<file path="config.mk">
export PLATFORM = ihp-sg13g2
export DESIGN_NAME = maze_move_ctrl_flat
export DESIGN_NICKNAME = d
export VERILOG_FILES = /design/src/rtl/maze_pkg.sv /design/src/rtl/maze_move_ctrl_if.sv /design/src/rtl/maze_move_ctrl_btn_debounce.sv /design/src/rtl/maze_move_ctrl.sv /design/src/flat_wrapper.sv
export SDC_FILE = /design/constraint.sdc
export NUM_CORES = 1
export LEC_CHECK = 0
export BUFFER_PORTS_ARGS = -buffer_cell sg13g2_buf_4
export CAP_MARGIN = 20
export CORE_UTILIZATION = 50
export CTS_BUF_LIST = sg13g2_buf_8
export DETAILED_ROUTE_END_ITERATION = 12
export PLACE_DENSITY = 0.7
export SLEW_MARGIN = 40
export SYNTH_ARGS = -nofsm -noshare
export SYNTH_HDL_FRONTEND = slang
export SYNTH_SLANG_ARGS = --single-unit
</file>
<file path="constraint.sdc">
create_clock -name clk -period 6.05 [get_ports clk]
set_input_delay 1.21 -clock clk [delete_from_list [all_inputs] [get_ports clk]]
set_output_delay 1.21 -clock clk [all_outputs]
set_load 0.05 [all_outputs]
</file>
<file path="src/rtl/maze_pkg.sv">
// Shared types and constants for the maze move controller and the renderer.
package maze_pkg;

   localparam int unsigned MAZE_W_DEF = 5;
   localparam int unsigned MAZE_H_DEF = 5;

   // Cardinal heading; the encoding matches angle = heading*64.
   typedef enum logic [1:0] {
      DIR_E = 2'd0,
      DIR_S = 2'd1,
      DIR_W = 2'd2,
      DIR_N = 2'd3
   } dir_e;

   // Button index doubles as the command code.
   typedef enum logic [1:0] {
      CMD_FWD   = 2'd0,
      CMD_BACK  = 2'd1,
      CMD_LEFT  = 2'd2,
      CMD_RIGHT = 2'd3
   } cmd_e;

   typedef enum logic [2:0] {
      ST_BOOT     = 3'd0,
      ST_IDLE     = 3'd1,
      ST_CHECK    = 3'd2,
      ST_UPDATE   = 3'd3,
      ST_REQ      = 3'd4,
      ST_WAIT_REL = 3'd5
   } state_e;

   // draw_mode codes understood by the renderer FSM.
   localparam logic [1:0] DM_IDLE   = 2'b00;
   localparam logic [1:0] DM_MOVE   = 2'b10;
   localparam logic [1:0] DM_ROTATE = 2'b11;

   // Heading arithmetic with 2-bit wrap.
   function automatic dir_e dir_add(input dir_e d, input logic [1:0] k);
      return dir_e'(2'(d + k));
   endfunction

endpackage

</file>
<file path="src/rtl/maze_move_ctrl_if.sv">
// Controller <-> board/renderer signal bundle.
interface maze_move_if
   import maze_pkg::*;
#(
   parameter int unsigned MAZE_W = MAZE_W_DEF,
   parameter int unsigned MAZE_H = MAZE_H_DEF
);
   localparam int unsigned HOR_BITS = (MAZE_H + 1) * MAZE_W;
   localparam int unsigned VER_BITS = MAZE_H * (MAZE_W + 1);

   logic [3:0]          btn_n;
   logic [HOR_BITS-1:0] hor_wall;
   logic [VER_BITS-1:0] ver_wall;
   logic                redraw_ack;
   logic [2:0]          pos_x;
   logic [2:0]          pos_y;
   logic [1:0]          heading;
   logic [7:0]          angle;
   logic [1:0]          draw_mode;
   logic                redraw_req;
   logic                bump;
   logic                at_goal;

   modport master (
      input  btn_n, hor_wall, ver_wall, redraw_ack,
      output pos_x, pos_y, heading, angle, draw_mode, redraw_req, bump, at_goal
   );

   modport slave (
      output btn_n, hor_wall, ver_wall, redraw_ack,
      input  pos_x, pos_y, heading, angle, draw_mode, redraw_req, bump, at_goal
   );
endinterface

</file>
<file path="src/rtl/maze_move_ctrl_btn_debounce.sv">
// One-bit button conditioner: 2-FF synchronizer, stability counter, rise pulse.
module btn_debounce #(
   parameter int unsigned DEBOUNCE_CYCLES = 1_000_000
)(
   input  logic clk,
   input  logic rst,
   input  logic btn_i,
   output logic level_o,
   output logic rise_o
);
   localparam int unsigned CNT_W = $clog2(DEBOUNCE_CYCLES + 1);

   logic             sync1_q, sync2_q;
   logic [CNT_W-1:0] cnt_q, cnt_d;
   logic             level_q, level_d;
   logic             rise_q, rise_d;

   // Count consecutive samples that disagree with the accepted level.
   always_comb begin
      cnt_d   = '0;
      level_d = level_q;
      rise_d  = 1'b0;
      if (sync2_q != level_q) begin
         if (cnt_q == CNT_W'(DEBOUNCE_CYCLES - 1)) begin
            level_d = sync2_q;
            rise_d  = sync2_q;
         end else begin
            cnt_d = cnt_q + CNT_W'(1);
         end
      end
   end

   // Synchronizer and debounce state.
   always_ff @(posedge clk or posedge rst) begin
      if (rst) begin
         sync1_q <= 1'b0;
         sync2_q <= 1'b0;
         cnt_q   <= '0;
         level_q <= 1'b0;
         rise_q  <= 1'b0;
      end else begin
         sync1_q <= btn_i;
         sync2_q <= sync1_q;
         cnt_q   <= cnt_d;
         level_q <= level_d;
         rise_q  <= rise_d;
      end
   end

   assign level_o = level_q;
   assign rise_o  = rise_q;
endmodule

</file>
<file path="src/rtl/maze_move_ctrl.sv">
// Maze player move controller: debounced buttons, wall check, position/heading,
// redraw req/ack handshake. Optional auto-repeat under MOVE_AUTOREPEAT_EN.
module maze_move_ctrl
   import maze_pkg::*;
#(
   parameter int unsigned MAZE_W          = MAZE_W_DEF,
   parameter int unsigned MAZE_H          = MAZE_H_DEF,
   parameter int unsigned START_X         = 0,
   parameter int unsigned START_Y         = 0,
   parameter int unsigned START_DIR       = 0,
   parameter int unsigned DEBOUNCE_CYCLES = 1_000_000
`ifdef MOVE_AUTOREPEAT_EN
   , parameter int unsigned REPEAT_CYCLES = 25_000_000
`endif
)(
   input  logic         clk,
   input  logic         rst,
   maze_move_if.master  mv
);
   localparam int unsigned HOR_BITS = (MAZE_H + 1) * MAZE_W;
   localparam int unsigned VER_BITS = MAZE_H * (MAZE_W + 1);
   localparam int unsigned HOR_AW   = $clog2(HOR_BITS);
   localparam int unsigned VER_AW   = $clog2(VER_BITS);
`ifdef MOVE_AUTOREPEAT_EN
   localparam int unsigned RPT_W    = 25;
`endif

   state_e     state_q, state_d;
   cmd_e       cmd_q, cmd_d;
   logic [2:0] pos_x_q, pos_x_d;
   logic [2:0] pos_y_q, pos_y_d;
   dir_e       heading_q, heading_d;
   logic [7:0] angle_q, angle_d;
   logic [1:0] mode_q, mode_d;
   logic       req_q, req_d;
   logic       bump_q, bump_d;
`ifdef MOVE_AUTOREPEAT_EN
   logic [RPT_W-1:0] rep_cnt_q, rep_cnt_d;
`endif

   logic [3:0]  lvl, rise;
   cmd_e        rise_cmd_c;
   dir_e        move_dir_c;
   logic        blocked_c;
   logic [2:0]  next_x_c, next_y_c;
   int unsigned cx, cy, hor_idx, ver_idx;

   // Four button conditioners on the inverted (active-high) buttons.
   for (genvar i = 0; i < 4; i++) begin : g_db
      btn_debounce #(.DEBOUNCE_CYCLES(DEBOUNCE_CYCLES)) u_db (
         .clk     (clk),
         .rst     (rst),
         .btn_i   (~mv.btn_n[i]),
         .level_o (lvl[i]),
         .rise_o  (rise[i])
      );
   end

   // Lowest-index rising button wins.
   always_comb begin
      rise_cmd_c = CMD_RIGHT;
      if (rise[0])      rise_cmd_c = CMD_FWD;
      else if (rise[1]) rise_cmd_c = CMD_BACK;
      else if (rise[2]) rise_cmd_c = CMD_LEFT;
   end

   // Wall/border check and target cell for the captured move.
   always_comb begin
      move_dir_c = (cmd_q == CMD_BACK) ? dir_add(heading_q, 2'd2) : heading_q;
      cx         = 32'(pos_x_q);
      cy         = 32'(pos_y_q);
      hor_idx    = 0;
      ver_idx    = 0;
      blocked_c  = 1'b0;
      next_x_c   = pos_x_q;
      next_y_c   = pos_y_q;
      case (move_dir_c)
         DIR_E: begin
            ver_idx   = cy * (MAZE_W + 1) + cx + 1;
            blocked_c = (cx == MAZE_W - 1) || mv.ver_wall[VER_AW'(ver_idx)];
            next_x_c  = 3'(pos_x_q + 3'd1);
         end
         DIR_W: begin
            ver_idx   = cy * (MAZE_W + 1) + cx;
            blocked_c = (cx == 0) || mv.ver_wall[VER_AW'(ver_idx)];
            next_x_c  = 3'(pos_x_q - 3'd1);
         end
         DIR_S: begin
            hor_idx   = (cy + 1) * MAZE_W + cx;
            blocked_c = (cy == MAZE_H - 1) || mv.hor_wall[HOR_AW'(hor_idx)];
            next_y_c  = 3'(pos_y_q + 3'd1);
         end
         default: begin
            hor_idx   = cy * MAZE_W + cx;
            blocked_c = (cy == 0) || mv.hor_wall[HOR_AW'(hor_idx)];
            next_y_c  = 3'(pos_y_q - 3'd1);
         end
      endcase
   end

   // FSM next state and registered outputs.
   always_comb begin
      state_d   = state_q;
      cmd_d     = cmd_q;
      pos_x_d   = pos_x_q;
      pos_y_d   = pos_y_q;
      heading_d = heading_q;
      mode_d    = mode_q;
      req_d     = req_q;
      bump_d    = 1'b0;
`ifdef MOVE_AUTOREPEAT_EN
      rep_cnt_d = '0;
`endif
      case (state_q)
         ST_BOOT: begin
            req_d   = 1'b1;
            mode_d  = DM_MOVE;
            state_d = ST_REQ;
         end
         ST_IDLE: begin
            if (|rise) begin
               cmd_d   = rise_cmd_c;
               state_d = ST_CHECK;
            end
         end
         ST_CHECK: begin
            if (cmd_q == CMD_LEFT || cmd_q == CMD_RIGHT) begin
               heading_d = (cmd_q == CMD_LEFT) ? dir_add(heading_q, 2'd3)
                                               : dir_add(heading_q, 2'd1);
               req_d     = 1'b1;
               mode_d    = DM_ROTATE;
               state_d   = ST_UPDATE;
            end else if (blocked_c) begin
               bump_d  = 1'b1;
               state_d = ST_WAIT_REL;
            end else begin
               pos_x_d = next_x_c;
               pos_y_d = next_y_c;
               req_d   = 1'b1;
               mode_d  = DM_MOVE;
               state_d = ST_UPDATE;
            end
         end
         ST_UPDATE: begin
            state_d = ST_REQ;
         end
         ST_REQ: begin
            if (mv.redraw_ack) begin
               req_d   = 1'b0;
               mode_d  = DM_IDLE;
               state_d = ST_WAIT_REL;
            end
         end
         ST_WAIT_REL: begin
            if (lvl == 4'b0000) begin
               state_d = ST_IDLE;
            end
`ifdef MOVE_AUTOREPEAT_EN
            else if (lvl == 4'(4'b0001 << cmd_q)) begin
               if (rep_cnt_q == RPT_W'(REPEAT_CYCLES - 1)) begin
                  state_d = ST_CHECK;
               end else begin
                  rep_cnt_d = rep_cnt_q + RPT_W'(1);
               end
            end
`endif
         end
         default: begin
            state_d = ST_BOOT;
         end
      endcase
      angle_d = {heading_d, 6'b000000};
   end

   // State and output registers.
   always_ff @(posedge clk or posedge rst) begin
      if (rst) begin
         state_q   <= ST_BOOT;
         cmd_q     <= CMD_FWD;
         pos_x_q   <= 3'(START_X);
         pos_y_q   <= 3'(START_Y);
         heading_q <= dir_e'(2'(START_DIR));
         angle_q   <= {2'(START_DIR), 6'b000000};
         mode_q    <= DM_IDLE;
         req_q     <= 1'b0;
         bump_q    <= 1'b0;
`ifdef MOVE_AUTOREPEAT_EN
         rep_cnt_q <= '0;
`endif
      end else begin
         state_q   <= state_d;
         cmd_q     <= cmd_d;
         pos_x_q   <= pos_x_d;
         pos_y_q   <= pos_y_d;
         heading_q <= heading_d;
         angle_q   <= angle_d;
         mode_q    <= mode_d;
         req_q     <= req_d;
         bump_q    <= bump_d;
`ifdef MOVE_AUTOREPEAT_EN
         rep_cnt_q <= rep_cnt_d;
`endif
      end
   end

   assign mv.pos_x      = pos_x_q;
   assign mv.pos_y      = pos_y_q;
   assign mv.heading    = heading_q;
   assign mv.angle      = angle_q;
   assign mv.draw_mode  = mode_q;
   assign mv.redraw_req = req_q;
   assign mv.bump       = bump_q;
   assign mv.at_goal    = (pos_x_q == 3'(MAZE_W - 1)) && (pos_y_q == 3'(MAZE_H - 1));
endmodule
</file>
<file path="src/flat_wrapper.sv">
// flat-port wrapper written by rule: the top's interface ports become plain ports
module maze_move_ctrl_flat import maze_pkg::*;
#(
   parameter int unsigned MAZE_W          = MAZE_W_DEF,
   parameter int unsigned MAZE_H          = MAZE_H_DEF,
   parameter int unsigned START_X         = 0,
   parameter int unsigned START_Y         = 0,
   parameter int unsigned START_DIR       = 0,
   parameter int unsigned DEBOUNCE_CYCLES = 1_000_000

)
  (clk, rst, mv_btn_n, mv_hor_wall, mv_ver_wall, mv_redraw_ack, mv_pos_x, mv_pos_y, mv_heading, mv_angle, mv_draw_mode, mv_redraw_req, mv_bump, mv_at_goal);
  maze_move_if #(.MAZE_W(MAZE_W), .MAZE_H(MAZE_H)) mv_i ();
  input  logic clk;
  input  logic rst;
  input wire logic [$bits(mv_i.btn_n)-1:0] mv_btn_n;
  input wire logic [$bits(mv_i.hor_wall)-1:0] mv_hor_wall;
  input wire logic [$bits(mv_i.ver_wall)-1:0] mv_ver_wall;
  input wire logic [$bits(mv_i.redraw_ack)-1:0] mv_redraw_ack;
  output wire logic [$bits(mv_i.pos_x)-1:0] mv_pos_x;
  output wire logic [$bits(mv_i.pos_y)-1:0] mv_pos_y;
  output wire logic [$bits(mv_i.heading)-1:0] mv_heading;
  output wire logic [$bits(mv_i.angle)-1:0] mv_angle;
  output wire logic [$bits(mv_i.draw_mode)-1:0] mv_draw_mode;
  output wire logic [$bits(mv_i.redraw_req)-1:0] mv_redraw_req;
  output wire logic [$bits(mv_i.bump)-1:0] mv_bump;
  output wire logic [$bits(mv_i.at_goal)-1:0] mv_at_goal;
  assign mv_i.btn_n = mv_btn_n;
  assign mv_i.hor_wall = mv_hor_wall;
  assign mv_i.ver_wall = mv_ver_wall;
  assign mv_i.redraw_ack = mv_redraw_ack;
  assign mv_pos_x = mv_i.pos_x;
  assign mv_pos_y = mv_i.pos_y;
  assign mv_heading = mv_i.heading;
  assign mv_angle = mv_i.angle;
  assign mv_draw_mode = mv_i.draw_mode;
  assign mv_redraw_req = mv_i.redraw_req;
  assign mv_bump = mv_i.bump;
  assign mv_at_goal = mv_i.at_goal;
  maze_move_ctrl #(.MAZE_W(MAZE_W), .MAZE_H(MAZE_H), .START_X(START_X), .START_Y(START_Y), .START_DIR(START_DIR), .DEBOUNCE_CYCLES(DEBOUNCE_CYCLES)) u_core (.clk(clk), .rst(rst), .mv(mv_i));
endmodule
</file>
<file path="ihp-sg13g2_excerpts/config.mk">
# From ihp-sg13g2/config.mk (excerpt)
# The design's config.mk overrides what is set with ?=.
export DONT_USE_CELLS += \
sg13g2_lgcp_1 \
sg13g2_sighold \
sg13g2_slgcp_1 \
sg13g2_dfrbp_2
export IO_PLACER_V ?= Metal2
export IO_PLACER_H ?= Metal3
export CORE_MARGIN ?= 17.5
export PLACE_DENSITY ?= 0.65
export MIN_ROUTING_LAYER    ?= Metal2
export MAX_ROUTING_LAYER    ?= Metal5
</file>
<file path="ihp-sg13g2_excerpts/tech.lef">
# From ihp-sg13g2/lef/sg13g2_tech.lef (excerpt)
LAYER Metal2
  TYPE ROUTING ;
  DIRECTION VERTICAL ;
  PITCH 0.48 ;
  WIDTH 0.20 ;
END Metal2
LAYER Metal3
  TYPE ROUTING ;
  DIRECTION HORIZONTAL ;
  PITCH 0.42 ;
  WIDTH 0.20 ;
END Metal3
LAYER Metal4
  TYPE ROUTING ;
  DIRECTION VERTICAL ;
  PITCH 0.48 ;
  WIDTH 0.20 ;
END Metal4
LAYER Metal5
  TYPE ROUTING ;
  DIRECTION HORIZONTAL ;
  PITCH 0.42 ;
  WIDTH 0.20 ;
END Metal5
# From ihp-sg13g2/lef/sg13g2_stdcell.lef (excerpt)
SITE CoreSite
  CLASS CORE ;
  SIZE 0.48 BY 3.78 ;
END CoreSite
</file>
<file path="ihp-sg13g2_excerpts/setRC.tcl">
# From ihp-sg13g2/setRC.tcl (excerpt)
# Resistance in kohm and capacitance in pF, per um of wire. Final timing uses extracted values instead.
set_layer_rc -layer Metal2 -resistance 2.53519E-03 -capacitance 1.69121E-04
set_layer_rc -layer Metal3 -resistance 1.54329E-03 -capacitance 1.82832E-04
set_layer_rc -layer Metal4 -resistance 6.31424E-04 -capacitance 1.66454E-04
set_layer_rc -layer Metal5 -resistance 6.84051E-04 -capacitance 8.57431E-05
set_wire_rc -signal -resistance 2.07259E-03 -capacitance 1.73072E-04
set_wire_rc -clock -resistance 2.48603E-03 -capacitance 1.44812E-04
</file>
<file path="ihp-sg13g2_excerpts/cells.lib">
/* An excerpt, not the whole library; the values are those that the flow read. It holds, for a
   selection of cell families, the type with the most total area after synthesis (run 1). It also
   covers part of the worst setup path after layout (run 1). Delay tables are given for some arcs of
   that path, cut to the rows and columns near its slews and loads. Where several tables fit an
   arc's edges, the slowest sets its delay; tables that set no delay on this path are left out.
   Further tables are examples, with their first few index points only. Other cells, attributes and
   tables are omitted. */
/* ihp-sg13g2/lib/sg13g2_stdcell_typ_1p20V_25C.lib */
library (sg13g2_stdcell_typ_1p20V_25C) {
  delay_model : table_lookup;
  capacitive_load_unit (1,pf);
  leakage_power_unit : "1pW";
  time_unit : "1ns";
  voltage_unit : "1V";
  nom_temperature : 25;
  nom_voltage : 1.2;
  operating_conditions (sg13g2_stdcell_typ_1p20V_25C) {
    process : 1;
    temperature : 25;
    voltage : 1.2;
  }
  power_lut_template (POWER_7x7ds1) {
    variable_1 : input_transition_time;
    variable_2 : total_output_net_capacitance;
  }
  lu_table_template (TIMING_DELAY_7x7ds1) {
    variable_1 : input_net_transition;
    variable_2 : total_output_net_capacitance;
  }
  power_lut_template (passive_POWER_7x1ds1) {
    variable_1 : input_transition_time;
  }
  cell (sg13g2_buf_1) {
    area : 7.2576;
    pin (X) {
      direction : "output";
      function : "A";
      max_capacitance : 0.3;
      timing () {
        related_pin : "A";
        timing_sense : positive_unate;
        timing_type : combinational;
        cell_rise (TIMING_DELAY_7x7ds1) {
          index_1 ("0.0966, 0.174, 0.3294");
          index_2 ("0.001, 0.0234, 0.039, 0.0648, 0.108");
          values ( \
            "0.0829743, 0.149228, 0.192875, 0.26469, 0.385024", \
            "0.103788, 0.170779, 0.214343, 0.286279, 0.406452", \
            "0.132908, 0.202704, 0.246186, 0.317797, 0.437829" \
          );
        }
      }
    }
    pin (A) {
      direction : "input";
      capacitance : 0.00226339;
    }
  }
  cell (sg13g2_dfrbpq_1) {
    area : 48.9888;
    cell_leakage_power : 510.516;
    pin (Q) {
      direction : "output";
      function : "IQ";
      max_capacitance : 0.3;
      timing () {
        related_pin : "CLK";
        timing_sense : non_unate;
        timing_type : rising_edge;
        cell_rise (TIMING_DELAY_7x7ds1) {
          index_1 ("0.0186, 0.0966");
          index_2 ("0.0234, 0.039");
          values ( \
            "0.221556, 0.264872", \
            "0.259702, 0.303134" \
          );
        }
      }
    }
    pin (CLK) {
      direction : "input";
      capacitance : 0.00276968;
      internal_power () {
        rise_power (passive_POWER_7x1ds1) {
          index_1 ("0.0186, 0.0966");
          values ( \
            "0.0110468, 0.0106605" \
          );
        }
      }
    }
    pin (D) {
      direction : "input";
      capacitance : 0.00141962;
    }
    pin (RESET_B) {
      direction : "input";
      capacitance : 0.00508666;
    }
    ff (IQ,IQN) {
      clear : "RESET_B'";
      clocked_on : "CLK";
      next_state : "D";
    }
  }
  cell (sg13g2_mux2_1) {
    area : 18.144;
    cell_leakage_power : 246.339;
    pin (X) {
      direction : "output";
      function : "(!S*A0)+(S*A1)";
      max_capacitance : 0.3;
      timing () {
        related_pin : "S";
        timing_sense : negative_unate;
        timing_type : combinational;
        when : "(A0 * !A1)";
        cell_fall (TIMING_DELAY_7x7ds1) {
          index_1 ("0.0186, 0.0966, 0.174, 0.3294");
          index_2 ("0.001, 0.0234");
          values ( \
            "0.138607, 0.204684", \
            "0.171992, 0.237997", \
            "0.193266, 0.259153", \
            "0.223782, 0.289763" \
          );
        }
      }
    }
    pin (A0) {
      direction : "input";
      capacitance : 0.00278055;
    }
    pin (A1) {
      direction : "input";
      capacitance : 0.00288461;
    }
    pin (S) {
      direction : "input";
      capacitance : 0.00505031;
    }
  }
  cell (sg13g2_nand2b_1) {
    area : 9.072;
    pin (Y) {
      direction : "output";
      function : "!(!A_N*B)";
      max_capacitance : 0.3;
      timing () {
        related_pin : "B";
        timing_sense : negative_unate;
        timing_type : combinational;
        cell_rise (TIMING_DELAY_7x7ds1) {
          index_1 ("0.0186, 0.0966");
          index_2 ("0.001, 0.0234");
          values ( \
            "0.0261567, 0.0904872", \
            "0.0523392, 0.133828" \
          );
        }
      }
    }
    pin (A_N) {
      direction : "input";
      capacitance : 0.00224218;
    }
    pin (B) {
      direction : "input";
      capacitance : 0.00302537;
    }
  }
  cell (sg13g2_nand4_1) {
    area : 10.8864;
    pin (Y) {
      direction : "output";
      function : "!(A*B*C*D)";
      max_capacitance : 0.3;
      timing () {
        related_pin : "C";
        timing_sense : negative_unate;
        timing_type : combinational;
        cell_fall (TIMING_DELAY_7x7ds1) {
          index_1 ("0.174, 0.3294, 0.6408");
          index_2 ("0.001, 0.0234");
          values ( \
            "0.122763, 0.31317", \
            "0.149237, 0.359991", \
            "0.184844, 0.43981" \
          );
        }
      }
    }
    pin (A) {
      direction : "input";
      capacitance : 0.00287103;
    }
    pin (B) {
      direction : "input";
      capacitance : 0.00301034;
    }
    pin (C) {
      direction : "input";
      capacitance : 0.00302907;
    }
    pin (D) {
      direction : "input";
      capacitance : 0.00299934;
    }
  }
  cell (sg13g2_nor2_1) {
    area : 7.2576;
    cell_leakage_power : 82.9235;
    pin (Y) {
      direction : "output";
      function : "!(A+B)";
      max_capacitance : 0.3;
    }
    pin (A) {
      direction : "input";
      capacitance : 0.00304068;
    }
    pin (B) {
      direction : "input";
      capacitance : 0.00291906;
    }
  }
  cell (sg13g2_o21ai_1) {
    area : 9.072;
    pin (Y) {
      direction : "output";
      function : "!((A1+A2)*B1)";
      max_capacitance : 0.3;
      timing () {
        related_pin : "A2";
        timing_sense : negative_unate;
        timing_type : combinational;
        cell_rise (TIMING_DELAY_7x7ds1) {
          index_1 ("0.0966, 0.174, 0.3294");
          index_2 ("0.001, 0.0234");
          values ( \
            "0.0878974, 0.251992", \
            "0.108542, 0.286795", \
            "0.138326, 0.351492" \
          );
        }
      }
    }
    pin (A1) {
      direction : "input";
      capacitance : 0.00337155;
    }
    pin (A2) {
      direction : "input";
      capacitance : 0.0033406;
    }
    pin (B1) {
      direction : "input";
      capacitance : 0.00320963;
    }
  }
  cell (sg13g2_xnor2_1) {
    area : 14.5152;
    cell_leakage_power : 194.767;
    pin (Y) {
      direction : "output";
      function : "!(A^B)";
      max_capacitance : 0.3;
      timing () {
        related_pin : "B";
        timing_sense : positive_unate;
        timing_type : combinational;
        when : "A";
        cell_fall (TIMING_DELAY_7x7ds1) {
          index_1 ("0.0186, 0.0966, 0.174, 0.3294");
          index_2 ("0.001, 0.0234");
          values ( \
            "0.0719399, 0.16319", \
            "0.103958, 0.197621", \
            "0.124748, 0.219568", \
            "0.154555, 0.252014" \
          );
        }
      }
      internal_power () {
        related_pin : "B";
        rise_power (POWER_7x7ds1) {
          index_1 ("0.0186, 0.0966, 0.174");
          index_2 ("0.001, 0.0234");
          values ( \
            "0.00795466, 0.0079216", \
            "0.00761747, 0.00777512", \
            "0.00762305, 0.00778906" \
          );
        }
      }
    }
    pin (A) {
      direction : "input";
      capacitance : 0.00562179;
    }
    pin (B) {
      direction : "input";
      capacitance : 0.00508831;
    }
  }
}
</file>
======== Word level (Yosys, flattened, before mapping) ========
Cells that the tools add are included.
word-level totals
  register bits ........................... 113
cells by class
  add/subtract/negate cells ............... 16
  $mul .................................... 3
  $lt $le $gt $ge ......................... 4
  equal/unequal tests ..................... 24
  multiplexer cells ....................... 51
  bitwise operators ....................... 7
  reductions and logical operators ........ 26
operators with widths
  kind                     number
  $mux W20                 8
  $add A20 B1 Y20 const B  4
  $eq A20 B20 Y1 const B   4
  $mul A32 B3 Y5 const B   1
  $lt A5 B6 Y1 const B     4
  $bmux W1 S5              4
  $mux W1                  19
  $mux W2                  9
  $add A5 B3 Y5            3
  $mux W3                  5
  $pmux W3 S5              1
  $eq A3 B3 Y1 const B     4
  $pmux W3 S2              2
  $reduce_and A2 Y1        6
  $logic_not A3 Y1         3
  $reduce_and A4 Y1        2
  $not A1 Y1               7
  $add A3 B1 Y3 const B    2
  $eq A2 B2 Y1 const B     3
  $eq A3 B2 Y1 const B     2
  $pmux W1 S3              2
  $pmux W2 S3              1
  $reduce_and A3 Y1        2
  $sub A3 B1 Y3 const B    2
  other kinds (20)         31

======== Longest topological paths before layout ========
Gate-level depths: netlist (run 1).
  word-level depth ........................ 10
  gate-level depth with buffers ........... 14
  depth with buffers taken out ............ 10

======== By module ========
A second synthesis (run 1) with hierarchy kept.
second synthesis, totals
  cells, all modules ...................... 949
  area total of the unflattened synthesis .. 14561.7 µm²
by module, submodules not included
  module          times used  cells each  area each (µm²)  seq. area each (µm²)
  btn_debounce    4           114         2095.6           1175.7
  maze_move_ctrl  1           493         6179.2           783.8

======== Worst setup path before layout (run 1) ========
No wires, ideal clock.
  path type ............................... reg-to-output
  start ................................... reg u_core.pos_y_q[0], in the netlist u_core.mv.pos_y[0]
  end ..................................... out mv_at_goal
  data arrival time ....................... 1.169 ns
  data required time ...................... 4.840 ns
  slack ................................... 3.671 ns
  stages on the path, launching flop included .. 7
  buffers on the path ..................... 4
  cell sequence ........................... dfrbpq_1 > buf_8 > buf_8 > buf_4 > buf_2 > nor2_1 > nor2b_1
between the ends
  cells in the longest elaborated chain, start to end .. 2
RTL lines
  what                      RTL line               text
  start: declaration        maze_move_ctrl.sv:31   logic [2:0] pos_y_q, pos_y_d;
  start signal: assignment  maze_move_ctrl.sv:181  pos_y_q <= 3'(START_Y);
  start signal: assignment  maze_move_ctrl.sv:194  pos_y_q <= pos_y_d;
  $eq A3 B3 Y1              maze_move_ctrl.sv:213  assign mv.at_goal = (pos_x_q == 3'(MAZE_W - 1)) && (pos_y_q == 3'(MAZE_H - 1));
  $logic_and A1 B1 Y1       maze_move_ctrl.sv:213
  end: declaration          flat_wrapper.sv:27     output wire logic [$bits(mv_i.at_goal)-1:0] mv_at_goal;
No other way between the ends.

======== Final worst setup path (run 1) ========
  start ................................... reg u_core.pos_y_q[0], in the netlist u_core.mv.pos_y[0]
  end ..................................... reg u_core.pos_y_q[2], in the netlist u_core.mv.pos_y[2]
between the ends
  cells in the longest elaborated chain, start to end .. 9
RTL lines
  what                                             RTL line                                                          text
  $add A3 B1 Y4 or $mul A3 B2 Y4 (tied branches)   maze_move_ctrl.sv:89, maze_move_ctrl.sv:79, maze_move_ctrl.sv:84
  $mul A32 B3 Y5 or $add A5 B3 Y5 (tied branches)  maze_move_ctrl.sv:89, maze_move_ctrl.sv:79, maze_move_ctrl.sv:84
  $add A5 B3 Y5 or $add A5 B1 Y5 (tied branches)   maze_move_ctrl.sv:89, maze_move_ctrl.sv:79
  $bmux W1 S5, on equally long branches            maze_move_ctrl.sv:90, maze_move_ctrl.sv:80
  $mux W1, on equally long branches                maze_move_ctrl.sv:90, maze_move_ctrl.sv:80
  $logic_or A1 B1 Y1, on equally long branches     maze_move_ctrl.sv:90, maze_move_ctrl.sv:80
  $pmux W1 S3                                      maze_move_ctrl.sv:77                                              case (move_dir_c)
  $not A1 Y1 (no source line)                      n/a
  $reduce_and A4 Y1 (no source line)               n/a
Several ways; a longest one is shown, not always the timed one. The select of a mux whose other input is x is not followed.
A chain may end at the register's enable or synchronous reset.

======== Use of the excerpt's cells after synthesis (run 1) ========
cells by type
  cell type         number  area of all instances (µm²)
  dfrbpq_1          112     5486.7
  xnor2_1           63      914.5
  nor2_1            112     812.9
  mux2_1            34      616.9
  o21ai_1           57      517.1
  nand4_1           23      250.4
  buf_1             29      210.5
  nand2b_1          21      190.5
  other types (34)  468     5338.9
  total             919     14338.3

======== Slew, load and delay along the final worst setup path (run 1) ========
With extracted wires. A load is pins plus wire; the timer also models wire resistance, so a delay can differ from the table's value at that load.
launch
  path type ............................... reg-to-reg
  clock arrival at the launching flip-flop .. 0.2304 ns
arcs
  cell type  pins    edge in and out  wire delay to the input (ns)  slew at the input (ns)  fanout  load (pF)  cell delay (ns)
  dfrbpq_1   CLK->Q  rise->rise       0.0000                        0.0335                  6       0.0330     0.2554
  buf_1      A->X    rise->rise       0.0002                        0.1392                  8       0.0416     0.2116
  buf_1      A->X    rise->rise       0.0001                        0.1748                  6       0.0233     0.1704
  buf_1      A->X    rise->rise       0.0002                        0.1020                  8       0.0331     0.1777
  buf_1      A->X    rise->rise       0.0004                        0.1408                  8       0.0327     0.1874
  buf_1      A->X    rise->rise       0.0002                        0.1393                  8       0.0420     0.2128
  buf_1      A->X    rise->rise       0.0007                        0.1766                  7       0.0296     0.1886
  mux2_1     S->X    rise->fall       0.0002                        0.1271                  2       0.0091     0.2042
  nand3_1    C->Y    fall->rise       0.0001                        0.0509                  1       0.0052     0.0569
  nand3_1    A->Y    rise->fall       0.0000                        0.0701                  1       0.0045     0.0831
  nand2b_1   B->Y    fall->rise       0.0000                        0.0678                  1       0.0038     0.0522
  mux2_1     A1->X   rise->rise       0.0000                        0.0392                  1       0.0047     0.0949
  nand4_1    D->Y    rise->fall       0.0001                        0.0379                  2       0.0085     0.1493
  o21ai_1    A2->Y   fall->rise       0.0000                        0.1381                  3       0.0155     0.2097
  nand4_1    C->Y    rise->fall       0.0003                        0.1908                  1       0.0070     0.1774
  xnor2_1    B->Y    fall->fall       0.0001                        0.1265                  1       0.0031     0.1208
end of the path
  data arrival time ....................... 2.7856 ns
  data required time ...................... 6.1607 ns
  slack ................................... 3.3751 ns

==> metrics.txt, run 1 <==
Initial DRT Pass Iterations=4; most common flop cell mapped by yosys=dfrbpq_1; number of maximum-capacitance constraint violations=0; count of different cell masters after synthesis=42; average via count per standard cell=roughly 6.5; Ys Warns=1; largest net degree at the start of global routing=17; relative slew slack=approximately 82%; die boundary width=204.3 um; sequential share of power=roughly 50%; number of cells on the worst reg-to-reg path=15; Post-DP HPWL=around 20 mm; min-delay worst type=register to register; switching share of power=25.92%; leakage dissipation=866.0 nW; final critical path time including I/O delays and setup=2.675 ns; number of endpoints with negative hold slack in the final report=0; Post-route DRC=0; post-CTS setup buffer count=0; height of the die=between 200 and 250 um; sequential element share of the synthesized area=38.27%; cell area after synthesis=between 10000 and 15000 um^2; cts bufs inserted=17; Top Ports=88; data required time of the critical path=a little over 6 ns; RSZ-0062 raised after global routing=no; combinational share of power=30.8%; flip-flop and latch count after synthesis=between 100 and 150; failing checks=fanout limit; placer's final routability congestion estimate=between 0.4 and 0.5; Total Routing Usage GR=8.102%; count of antenna-violating nets left after detailed routing=0; list of most frequent post-synthesis cells=dfrbpq_1, nor2_1, nand2_1; final critical-path share of the clock period=between 40% and 50%; global-route wire length before repair=a little over 40 mm; Hold Path Depth=0; number of global-route vias before repair=6678; CP max FO=8; core box area=between 20000 and 30000 um^2; nets@finish=approximately 1100; total of endpoints with negative setup slack in the final report=0; Placement Rows=between 40 and 50; status=finished, violations left; # diodes=0; antenna violations before repair=0; arrival time at the worst endpoint=approximately 2.8 ns; Initial Utilization=51.03%; cts hold-fix bufs=0; worst setup path class=register to register; pwr dens=133.0 nW/um^2; portion of total power attributed to the clock network=17.8%; syn_area_per_cell=15.60 um^2; category of the worst setup path capture point=register; number of input and output port buffers inserted=81; inserted tap cell count=0; DIE AREA=between 40000 and 50000 um^2; switching power=about 540 uW; buffer cell driving the clock tree root=buf_8; max-fanout violation count=1; Setup Total Neg Slack=0 ns; violation count after the first detailed-route iteration=400; setup slack after placement=3.362 ns; clock-pin slew reported for the worst setup and hold paths after clock tree synthesis=0.03 ns; share of Yosys cell area claimed by the top area cell type=a little under two fifths; clock latency on the worst-skew pair=roughly 0.23 ns; min setup slack post-route=approximately 3.4 ns; Max Root-Sink Buffers=2; top cells by area, synth=dfrbpq_1, xnor2_1, nor2_1; Worst setup SP type=register; Pins Over Slew Limit=0; count of fill cells added during filler insertion=1554; worst vdd ir=2.766 mV; TritonCTS clock tree=done; depth of the CTS H-tree=4; maximum clock frequency=between 300 and 400 MHz; total internal power=roughly 1.5 mW; final WL=24.81 mm; share of post-route cells with drive strength above 1=around an eighth; library cell with the largest summed area after synthesis=dfrbpq_1; Worst Skew=0.005131 ns; total number of vias=about 6600; clock sinks=around 110; area growth from synthesis to layout=8.238%; routed len/inst=approximately 24 um; post-synthesis instance total=919; pin slew with the least headroom to its limit=0.4416 ns; final global-route overflow total=0; post_cts resized=0
## final cells by class
type	count	area [um^2]	area share [%]
Tie cell	6	43.55	0.2806
Multi-Input combinational cell	691	7669	49.42
Clock buffer	17	401.0	2.584
Timing Repair Buffer	151	1684	10.85
Inverter	42	235.9	1.520
Sequential cell	112	5487	35.35
## per-stage QoR
step	cell area [um^2]	instances	utilization [%]	hold slack, ns	power, mW
finish	15520	1019	55.23	0.1933	2.065
global route	15520	1019	55.23	0.2003	2.160
CTS	15520	1019	55.23	0.1979	2.073
detailed placement	15120	1002	53.80	0.1861	1.703
global placement	15120	1002	53.80	0.1844	1.702
floorplan	14380	924	-	0.1836	1.592
## cell families after synthesis
kind of cell / count (synthesis) / share of synthesized area [%]
compound gates: 144 / 10.48
xor+xnor: 98 / 9.921
buf+inv: 115 / 8.200
flops: 112 / 38.27
mux: 51 / 8.567
other cells: 1 / 0.05062
simple gates: 398 / 24.51
## worst paths after layout
path                            slack [ns]                                      to                                  start
worst max-delay path                  3.38          u_core.mv.pos_y[2]$_DFFE_PP0P_         u_core.mv.pos_y[0]$_DFFE_PP0P_
max in group asynchronous             3.63      u_core.mv.draw_mode[0]$_DFFE_PP0P_                                    rst
worst min-delay path                  0.19   u_core.g_db[1].u_db.sync2_q$_DFF_PP0_  u_core.g_db[1].u_db.sync1_q$_DFF_PP0_
min in group asynchronous             1.30  u_core.g_db[1].u_db.cnt_q[7]$_DFF_PP0_                                    rst
worst max register to register        3.38          u_core.mv.pos_y[2]$_DFFE_PP0P_         u_core.mv.pos_y[0]$_DFFE_PP0P_
worst min register to register        0.19   u_core.g_db[1].u_db.sync2_q$_DFF_PP0_  u_core.g_db[1].u_db.sync1_q$_DFF_PP0_
## layer usage
layer | track usage [%] | up-vias | wire, um
Metal2 | 21.47 | 2953 | 13550
Metal3 | 11.87 | 204 | 10100
Metal5 | 0 | - | 4
Metal1 | - | 3450 | -
Metal4 | 0.1492 | 2 | 1156
## worst max-delay path, cell delays in order (launching register included)
cell and delay [ns]:
dfrbpq_1 0.26, buf_1 0.21, buf_1 0.17, buf_1 0.18, buf_1 0.19, buf_1 0.21, buf_1 0.19, mux2_1 0.20
nand3_1 0.06, nand3_1 0.08, nand2b_1 0.05, mux2_1 0.09, nand4_1 0.15, o21ai_1 0.21, nand4_1 0.18, xnor2_1 0.12
## registers in the layout (all words and copies together) (netlist names)
signal                    count
u_core.cmd_q                  2
u_core.g_db.u_db.cnt_q       80
u_core.g_db.u_db.level_o      4
u_core.g_db.u_db.rise_o       4
u_core.g_db.u_db.sync1_q      4
u_core.g_db.u_db.sync2_q      4
u_core.mv.angle               2
u_core.mv.bump                1
u_core.mv.draw_mode           1
u_core.mv.pos_x               3
u_core.mv.pos_y               3
u_core.mv.redraw_req          1
u_core.state_q                3
## cells in the final DEF (no fill, tap or decap), types with 8 or more instances in the layout
cell / netlist / final
buf_4: 6 / 81
buf_1: 29 / 70
buf_8: 18 / 17
or2_1: 11 / 11
xor2_1: 35 / 35
mux2_1: 34 / 34
a22oi_1: 24 / 24
nor2_1: 112 / 112
nor2b_1: 18 / 18
and4_1: 15 / 15
a21oi_1: 32 / 32
nand4_1: 23 / 23
nor4_1: 17 / 17
o21ai_1: 57 / 57
xnor2_1: 63 / 63
nor3_1: 9 / 9
nand2b_1: 21 / 21
mux4_1: 15 / 15
a21o_1: 8 / 8
dfrbpq_1: 112 / 112
a221oi_1: 19 / 19
and2_1: 33 / 33
inv_1: 40 / 40
nand2_1: 72 / 72
nand3_1: 42 / 42
## power groups by stage
stage	Sequential (mW)	Clock, mW	Combinational, mW
final	1.06	0.368	0.635
after global routing	1.06	0.402	0.693
after global placement	1.07	0	0.631
after CTS	1.06	0.379	0.634
after detailed placement	1.07	0	0.632
after floorplan	1.08	0	0.512
(Power assumes the default switching activity.)
==> run 2: changes to the inputs <==
--- a/config.mk
+++ b/config.mk
@@ -10,7 +10,7 @@
 export CORE_UTILIZATION = 50
 export CTS_BUF_LIST = sg13g2_buf_8
 export DETAILED_ROUTE_END_ITERATION = 12
-export PLACE_DENSITY = 0.7
+export PLACE_DENSITY = 0.73
 export SLEW_MARGIN = 40
 export SYNTH_ARGS = -nofsm -noshare
 export SYNTH_HDL_FRONTEND = slang
==> constraint.sdc (replaced) <==
create_clock -name clk -period 2.3 [get_ports clk]
set_input_delay 0.46 -clock clk [delete_from_list [all_inputs] [get_ports clk]]
set_output_delay 0.46 -clock clk [all_outputs]
set_load 0.05 [all_outputs]
==> metrics.txt, run 2 (same netlist as run 1, synthesis figures left out) <==
clock sinks=112 (unchanged); routed len/inst=24.29 um (was 24.35 um); register name with the most flops=u_core.g_db.u_db.cnt_q (unchanged); Initial DRT Pass Iterations=4 (unchanged); height of the die=204.3 um (unchanged); TritonCTS clock tree=done (unchanged); maximum clock frequency=479.9 MHz (was 373.8 MHz); Worst Skew=0.007762 ns (was 0.005131 ns); max-fanout violation count=1 (unchanged); cts bufs inserted=17 (unchanged); category of the worst setup path capture point=register (unchanged); Inst Count DP=1014 (was 1002); worst vdd ir=5.884 mV (was 2.766 mV); final global-route overflow total=0 (unchanged); number of maximum-capacitance constraint violations=0 (unchanged); data required time of the critical path=2.41 ns (was 6.16 ns); pin slew with the least headroom to its limit=0.4084 ns (was 0.4416 ns); clock-pin slew reported for the worst setup and hold paths after clock tree synthesis=0.03 ns (about the same); nets@finish=1100 (was 1088); total of endpoints with negative setup slack in the final report=0 (unchanged); inserted tap cell count=0 (unchanged); placer's final routability congestion estimate=0.4789 (was 0.4720); Post-DP HPWL=20.06 mm (was 19.88 mm); area growth from synthesis to layout=9.072% (was 8.238%); violation count after the first detailed-route iteration=409 (was 400); relative slew slack=83.71% (was 82.39%); r2r endpoint=u_core.mv.draw_mode[0]$_DFFE_PP0P_ (was u_core.mv.pos_y[2]$_DFFE_PP0P_); number of cells on the worst reg-to-reg path=13 (was 15); count of antenna-violating nets left after detailed routing=0 (unchanged); failing checks=fanout limit (unchanged); post_cts resized=0 (unchanged); arrival time at the worst endpoint=2.20 ns (was 2.79 ns); Initial Utilization=51.03% (unchanged); non-filler cells, final=1031 (was 1019); die boundary width=204.3 um (unchanged); cts hold-fix bufs=0 (unchanged); depth of the CTS H-tree=4 (unchanged); Top Ports=88 (unchanged); status=finished, violations left (unchanged); slack of the worst reg-to-reg path=0.22 ns (was 3.38 ns); CP max FO=8 (unchanged); total number of vias=6702 (was 6609); DIE AREA=41760 um^2 (unchanged); crit path from=u_core.mv.pos_y[0]$_DFFE_PP0P_ (unchanged); largest net degree at the start of global routing=17 (unchanged); Most Used Layer, Global Route=Metal2 (unchanged); startpoint of the worst register-to-register path=u_core.mv.pos_y[0]$_DFFE_PP0P_ (unchanged); Post-route DRC=0 (unchanged); global-route wire length before repair=40.83 mm (was 40.87 mm); fraction of Metal4 tracks used by global routing=0.1066% (was 0.1492%); average via count per standard cell=6.500 (was 6.486); Placement Rows=44 (unchanged); leakage dissipation=861.4 nW (was 866.0 nW); final WL=25.05 mm (was 24.81 mm); endpoint of the most critical setup path=u_core.mv.draw_mode[0]$_DFFE_PP0P_ (was u_core.mv.pos_y[2]$_DFFE_PP0P_); worst setup path class=register to register (unchanged); Metal2 Resource Use GR=21.46% (was 21.47%); buffer cell driving the clock tree root=buf_8 (unchanged); number of input and output port buffers inserted=81 (unchanged); Total Routing Usage GR=8.072% (was 8.102%); RSZ-0062 raised after global routing=no (unchanged); Metal3 Usage GRT=11.81% (was 11.87%); clock latency on the worst-skew pair=0.23 ns (about the same); flip-flop count of the largest register after layout=80 (unchanged); commonest non-fill, non-tap cells in the layout=nor2_1, dfrbpq_1, buf_4 (unchanged); Setup Total Neg Slack=0 ns (unchanged); core box area=28100 um^2 (unchanged); post-CTS setup buffer count=0 (unchanged); number of global-route vias before repair=6719 (was 6678); final critical path time including I/O delays and setup=2.084 ns (was 2.675 ns); Pins Over Slew Limit=0 (unchanged); Worst setup SP type=register (unchanged); share of post-route cells with drive strength above 1=13.39% (was 12.07%); pwr dens=350.7 nW/um^2 (was 133.0 nW/um^2); # diodes=0 (unchanged); antenna violations before repair=0 (unchanged); final critical-path share of the clock period=90.61% (was 44.21%); min-delay worst type=register to register (unchanged); Max Root-Sink Buffers=2 (unchanged); number of endpoints with negative hold slack in the final report=0 (unchanged)
==> run 2: through the flow <==
stage	hold WS (ns)	cell area, um^2	worst slack (ns)	util (%)	power [mW]
detailed placement	0.1848	15240	0.2586	54.23	4.524
global route	0.2061	15640	0.03135	55.66	5.728
CTS	0.1962	15640	0.2360	55.66	5.501
global placement	0.1868	15240	0.2239	54.23	4.512
finish	0.1944	15640	0.2160	55.66	5.485
floorplan	0.1836	14380	0.2947	-	4.180
==> run 2: worst max-delay path, stage by stage (launching register included) <==
cell	delay, ns
dfrbpq_1	0.28
buf_1	0.21
buf_1	0.21
nor2b_2	0.19
a22oi_1	0.11
nor2b_1	0.07
a21o_1	0.10
a221oi_1	0.09
a22oi_1	0.10
nand4_1	0.15
buf_1	0.16
a21o_2	0.16
inv_2	0.04
a21o_1	0.10
==> run 2: area by class of cell <==
type / instances / area [um^2]
Clock buffer: 17 / 401.0
Tie cell: 6 / 43.55
Fill cell: 1551 / 12460
Multi-Input combinational cell: 691 / 7669
Timing Repair Buffer: 163 / 1802
Sequential cell: 112 / 5487
Inverter: 42 / 237.7
==> run 2: worst min-delay path by stage <==
stage,to,depth (start not counted),start
floorplan,u_core.g_db[0].u_db.sync2_q$_DFF_PP0_,0,u_core.g_db[0].u_db.sync1_q$_DFF_PP0_
global placement,u_core.g_db[0].u_db.sync2_q$_DFF_PP0_,0,u_core.g_db[0].u_db.sync1_q$_DFF_PP0_
detailed placement,u_core.g_db[0].u_db.sync2_q$_DFF_PP0_,0,u_core.g_db[0].u_db.sync1_q$_DFF_PP0_
CTS,u_core.g_db[0].u_db.sync2_q$_DFF_PP0_,0,u_core.g_db[0].u_db.sync1_q$_DFF_PP0_
global route,u_core.g_db[0].u_db.sync2_q$_DFF_PP0_,0,u_core.g_db[0].u_db.sync1_q$_DFF_PP0_
finish,u_core.g_db[0].u_db.sync2_q$_DFF_PP0_,0,u_core.g_db[0].u_db.sync1_q$_DFF_PP0_
==> run 2: where the power goes <==
| part | switching [mW] | internal, mW | total, mW |
|---|---|---|---|
| registers | 0.0716 | 2.73 | 2.80 |
| logic | 0.930 | 0.785 | 1.72 |
| clock network | 0.429 | 0.539 | 0.968 |
==> run 2: layer usage <==
layer	share of wire (%)	wire, um
Metal5	0.044	11
Metal4	3.8	964
Metal3	41	10360
Metal2	55	13710
==> run 3: changes to the inputs <==
--- a/config.mk
+++ b/config.mk
@@ -10,7 +10,7 @@
 export CORE_UTILIZATION = 50
 export CTS_BUF_LIST = sg13g2_buf_8
 export DETAILED_ROUTE_END_ITERATION = 12
-export PLACE_DENSITY = 0.73
+export PLACE_DENSITY = 0.7
 export SLEW_MARGIN = 40
 export SYNTH_ARGS = -nofsm -noshare
 export SYNTH_HDL_FRONTEND = slang
==> constraint.sdc (replaced) <==
create_clock -name clk -period 2.5 [get_ports clk]
set_input_delay 0.5 -clock clk [delete_from_list [all_inputs] [get_ports clk]]
set_output_delay 0.5 -clock clk [all_outputs]
set_load 0.05 [all_outputs]
==> metrics.txt, run 3 (same netlist as run 1, synthesis figures left out) <==
cell with the biggest individual delay on the critical path=xnor2_1 (was dfrbpq_1); register name with the most flops=u_core.g_db.u_db.cnt_q (unchanged); RSZ-0062 raised after global routing=no (unchanged); Worst Path Buf+Inv=1 (was 4); total of endpoints with negative setup slack in the final report=0 (unchanged); Initial DRT Pass Iterations=4 (unchanged); Worst setup SP type=register (unchanged); worst vdd ir=3.180 mV (was 5.884 mV); Worst Skew=0.003818 ns (was 0.007762 ns); amount of wire on Metal4 after detailed routing=699 um (was 964 um); clock-pin slew reported for the worst setup and hold paths after clock tree synthesis=0.03 ns (about the same); min-delay worst type=register to register (unchanged); clock sinks=112 (unchanged); area after detailed placement=15180 um^2 (was 15240 um^2); Inst Count DP=1010 (was 1014); post_cts resized=0 (unchanged); flip-flop count of the largest register after layout=80 (unchanged); arrival time at the worst endpoint=2.23 ns (was 2.20 ns); placer's final routability congestion estimate=0.4663 (was 0.4789); Total Routing Usage GR=8.041% (was 8.072%); maximum clock frequency=470.6 MHz (was 479.9 MHz); Placement Rows=44 (unchanged); commonest non-fill, non-tap cells in the layout=nor2_1, dfrbpq_1, buf_4 (unchanged); nets@finish=1096 (was 1100); DIE AREA=41760 um^2 (unchanged); number of endpoints with negative hold slack in the final report=0 (unchanged); final critical path time including I/O delays and setup=2.125 ns (was 2.084 ns); height of the die=204.3 um (unchanged); Post-route DRC=0 (unchanged); total number of vias=6550 (was 6702); max-fanout violation count=1 (unchanged); relative slew slack=82.16% (was 83.71%); slack of the worst reg-to-reg path=0.38 ns (was 0.22 ns); depth of the CTS H-tree=4 (unchanged); clock latency on the worst-skew pair=0.23 ns (about the same); length of routed Metal3 wiring=10.10 mm (was 10.36 mm); startpoint of the worst register-to-register path=u_core.mv.pos_x[1]$_DFFE_PP0P_ (was u_core.mv.pos_y[0]$_DFFE_PP0P_); final critical-path share of the clock period=84.99% (was 90.61%); r2r endpoint=u_core.mv.pos_y[1]$_DFFE_PP0P_ (was u_core.mv.draw_mode[0]$_DFFE_PP0P_); smallest hold slack=0.1931 ns (was 0.1944 ns); cts hold-fix bufs=0 (unchanged); area growth from synthesis to layout=8.693% (was 9.072%); largest net degree at the start of global routing=17 (unchanged); core box area=28100 um^2 (unchanged); TritonCTS clock tree=done (unchanged); crit path from=u_core.mv.pos_x[1]$_DFFE_PP0P_ (was u_core.mv.pos_y[0]$_DFFE_PP0P_); Hold Path Depth=0 (unchanged); cells traversed along the worst timing path=xnor2_1 -> buf_1 -> mux4_1 -> mux2_1 -> or3_2 -> nand3_1 -> nand4_1 -> o21ai_1 -> nand4_1 -> xnor2_1 (was buf_1 -> buf_1 -> nor2b_2 -> a22oi_1 -> nor2b_1 -> a21o_1 -> a221oi_1 -> a22oi_1 -> nand4_1 -> buf_1 -> a21o_2 -> inv_2 -> a21o_1); antenna violations before repair=0 (unchanged); post-route cell area=15590 um^2 (was 15640 um^2); Max Root-Sink Buffers=2 (unchanged); violation count after the first detailed-route iteration=354 (was 409); pin slew with the least headroom to its limit=0.4474 ns (was 0.4084 ns); inserted tap cell count=0 (unchanged); routed len/inst=24.16 um (was 24.29 um); post-CTS setup buffer count=0 (unchanged); die boundary width=204.3 um (unchanged); Initial Utilization=51.03% (unchanged); worst setup path class=register to register (unchanged); Top Ports=88 (unchanged); cts bufs inserted=17 (unchanged); final global-route overflow total=0 (unchanged); average via count per standard cell=6.378 (was 6.500); pwr dens=322.1 nW/um^2 (was 350.7 nW/um^2); start point of the worst min-delay path=u_core.g_db[0].u_db.sync1_q$_DFF_PP0_ (unchanged); number of global-route vias before repair=6689 (was 6719); share of post-route cells with drive strength above 1=12.37% (was 13.39%); data required time of the critical path=2.61 ns (was 2.41 ns); status=finished, violations left (unchanged); Setup Total Neg Slack=0 ns (unchanged); buffer cell driving the clock tree root=buf_8 (unchanged); count of antenna-violating nets left after detailed routing=0 (unchanged); Post-DP HPWL=20.17 mm (was 20.06 mm); failing checks=fanout limit (unchanged); number of maximum-capacitance constraint violations=0 (unchanged); # diodes=0 (unchanged); non-filler cells, final=1027 (was 1031); category of the worst setup path capture point=register (unchanged); final WL=24.82 mm (was 25.05 mm); cell family with the largest share of critical-path delay=simple AND/OR/NAND/NOR gates (was compound AO/OA/AOI/OAI gates); routed length on Metal2=14.02 mm (was 13.71 mm); global-route wire length before repair=40.62 mm (was 40.83 mm); number of cells on the worst reg-to-reg path=10 (was 13); delay of the slowest critical-path stage=0.29 ns (was 0.28 ns); Pins Over Slew Limit=0 (unchanged); WHS Endpoint=u_core.g_db[0].u_db.sync2_q$_DFF_PP0_ (unchanged); leakage dissipation=860.4 nW (was 861.4 nW); number of input and output port buffers inserted=81 (unchanged); CP max FO=8 (unchanged)
[run 3: changes by cell type in the layout (fill, tap and decap cells not counted)]
cell,previous run,this run
buf_1,68,75
buf_2,13,3
buf_4,82,81
[run 3: final cells by class]
class	count	area [um^2]
Sequential cell	112	5487
Fill cell	1563	12520
Multi-Input combinational cell	691	7669
Clock buffer	17	401.0
Tie cell	6	43.55
Inverter	42	237.7
Timing Repair Buffer	159	1747
[run 3: worst register-to-register path, stage delays in order (launching register included)]
cell and delay, ns:
dfrbpq_1 0.28, xnor2_1 0.29, buf_1 0.28, mux4_1 0.18, mux2_1 0.12, or3_2 0.16
nand3_1 0.04, nand4_1 0.17, o21ai_1 0.20, nand4_1 0.17, xnor2_1 0.11
[run 3: where the power goes]
group          switching, mW  internal (mW)
logic                  0.857          0.701
registers             0.0636           2.51
clock network          0.390          0.496
total                   1.31           3.71
[run 3: worst max path at each step]
stage                                           endpoint  slack (ns)  depth (start not counted)
after floorplan           u_core.mv.pos_y[1]$_DFFE_PP0P_        0.49                         10
after global placement    u_core.mv.pos_y[1]$_DFFE_PP0P_        0.38                         10
after detailed placement  u_core.mv.pos_y[1]$_DFFE_PP0P_        0.38                         10
after CTS                 u_core.mv.pos_y[1]$_DFFE_PP0P_        0.36                         10
after global routing      u_core.mv.pos_y[1]$_DFFE_PP0P_        0.21                         10
final                     u_core.mv.pos_y[1]$_DFFE_PP0P_        0.38                         10
[run 3: through the flow]
stage          setup slack [ns]  utilization [%]  power [mW]
6_report                 0.3751            55.46       5.020
5_1_grt                  0.2088            55.46       5.246
4_1_cts                  0.3591            55.46       5.031
3_5_place_dp             0.3753            54.04       4.139
3_3_place_gp             0.3786            54.04       4.137
2_1_floorplan            0.4947                -       3.846
[run 3: layer usage]
| metal | up-vias | part of all wire [%] | GRT usage, % |
|---|---|---|---|
| Metal1 | 3472 | - | - |
| Metal2 | 2963 | 56 | 21.27 |
| Metal3 | 115 | 41 | 11.73 |
| Metal4 | 0 | 2.8 | 0.2557 |
| Metal5 | - | 0 | 0 |
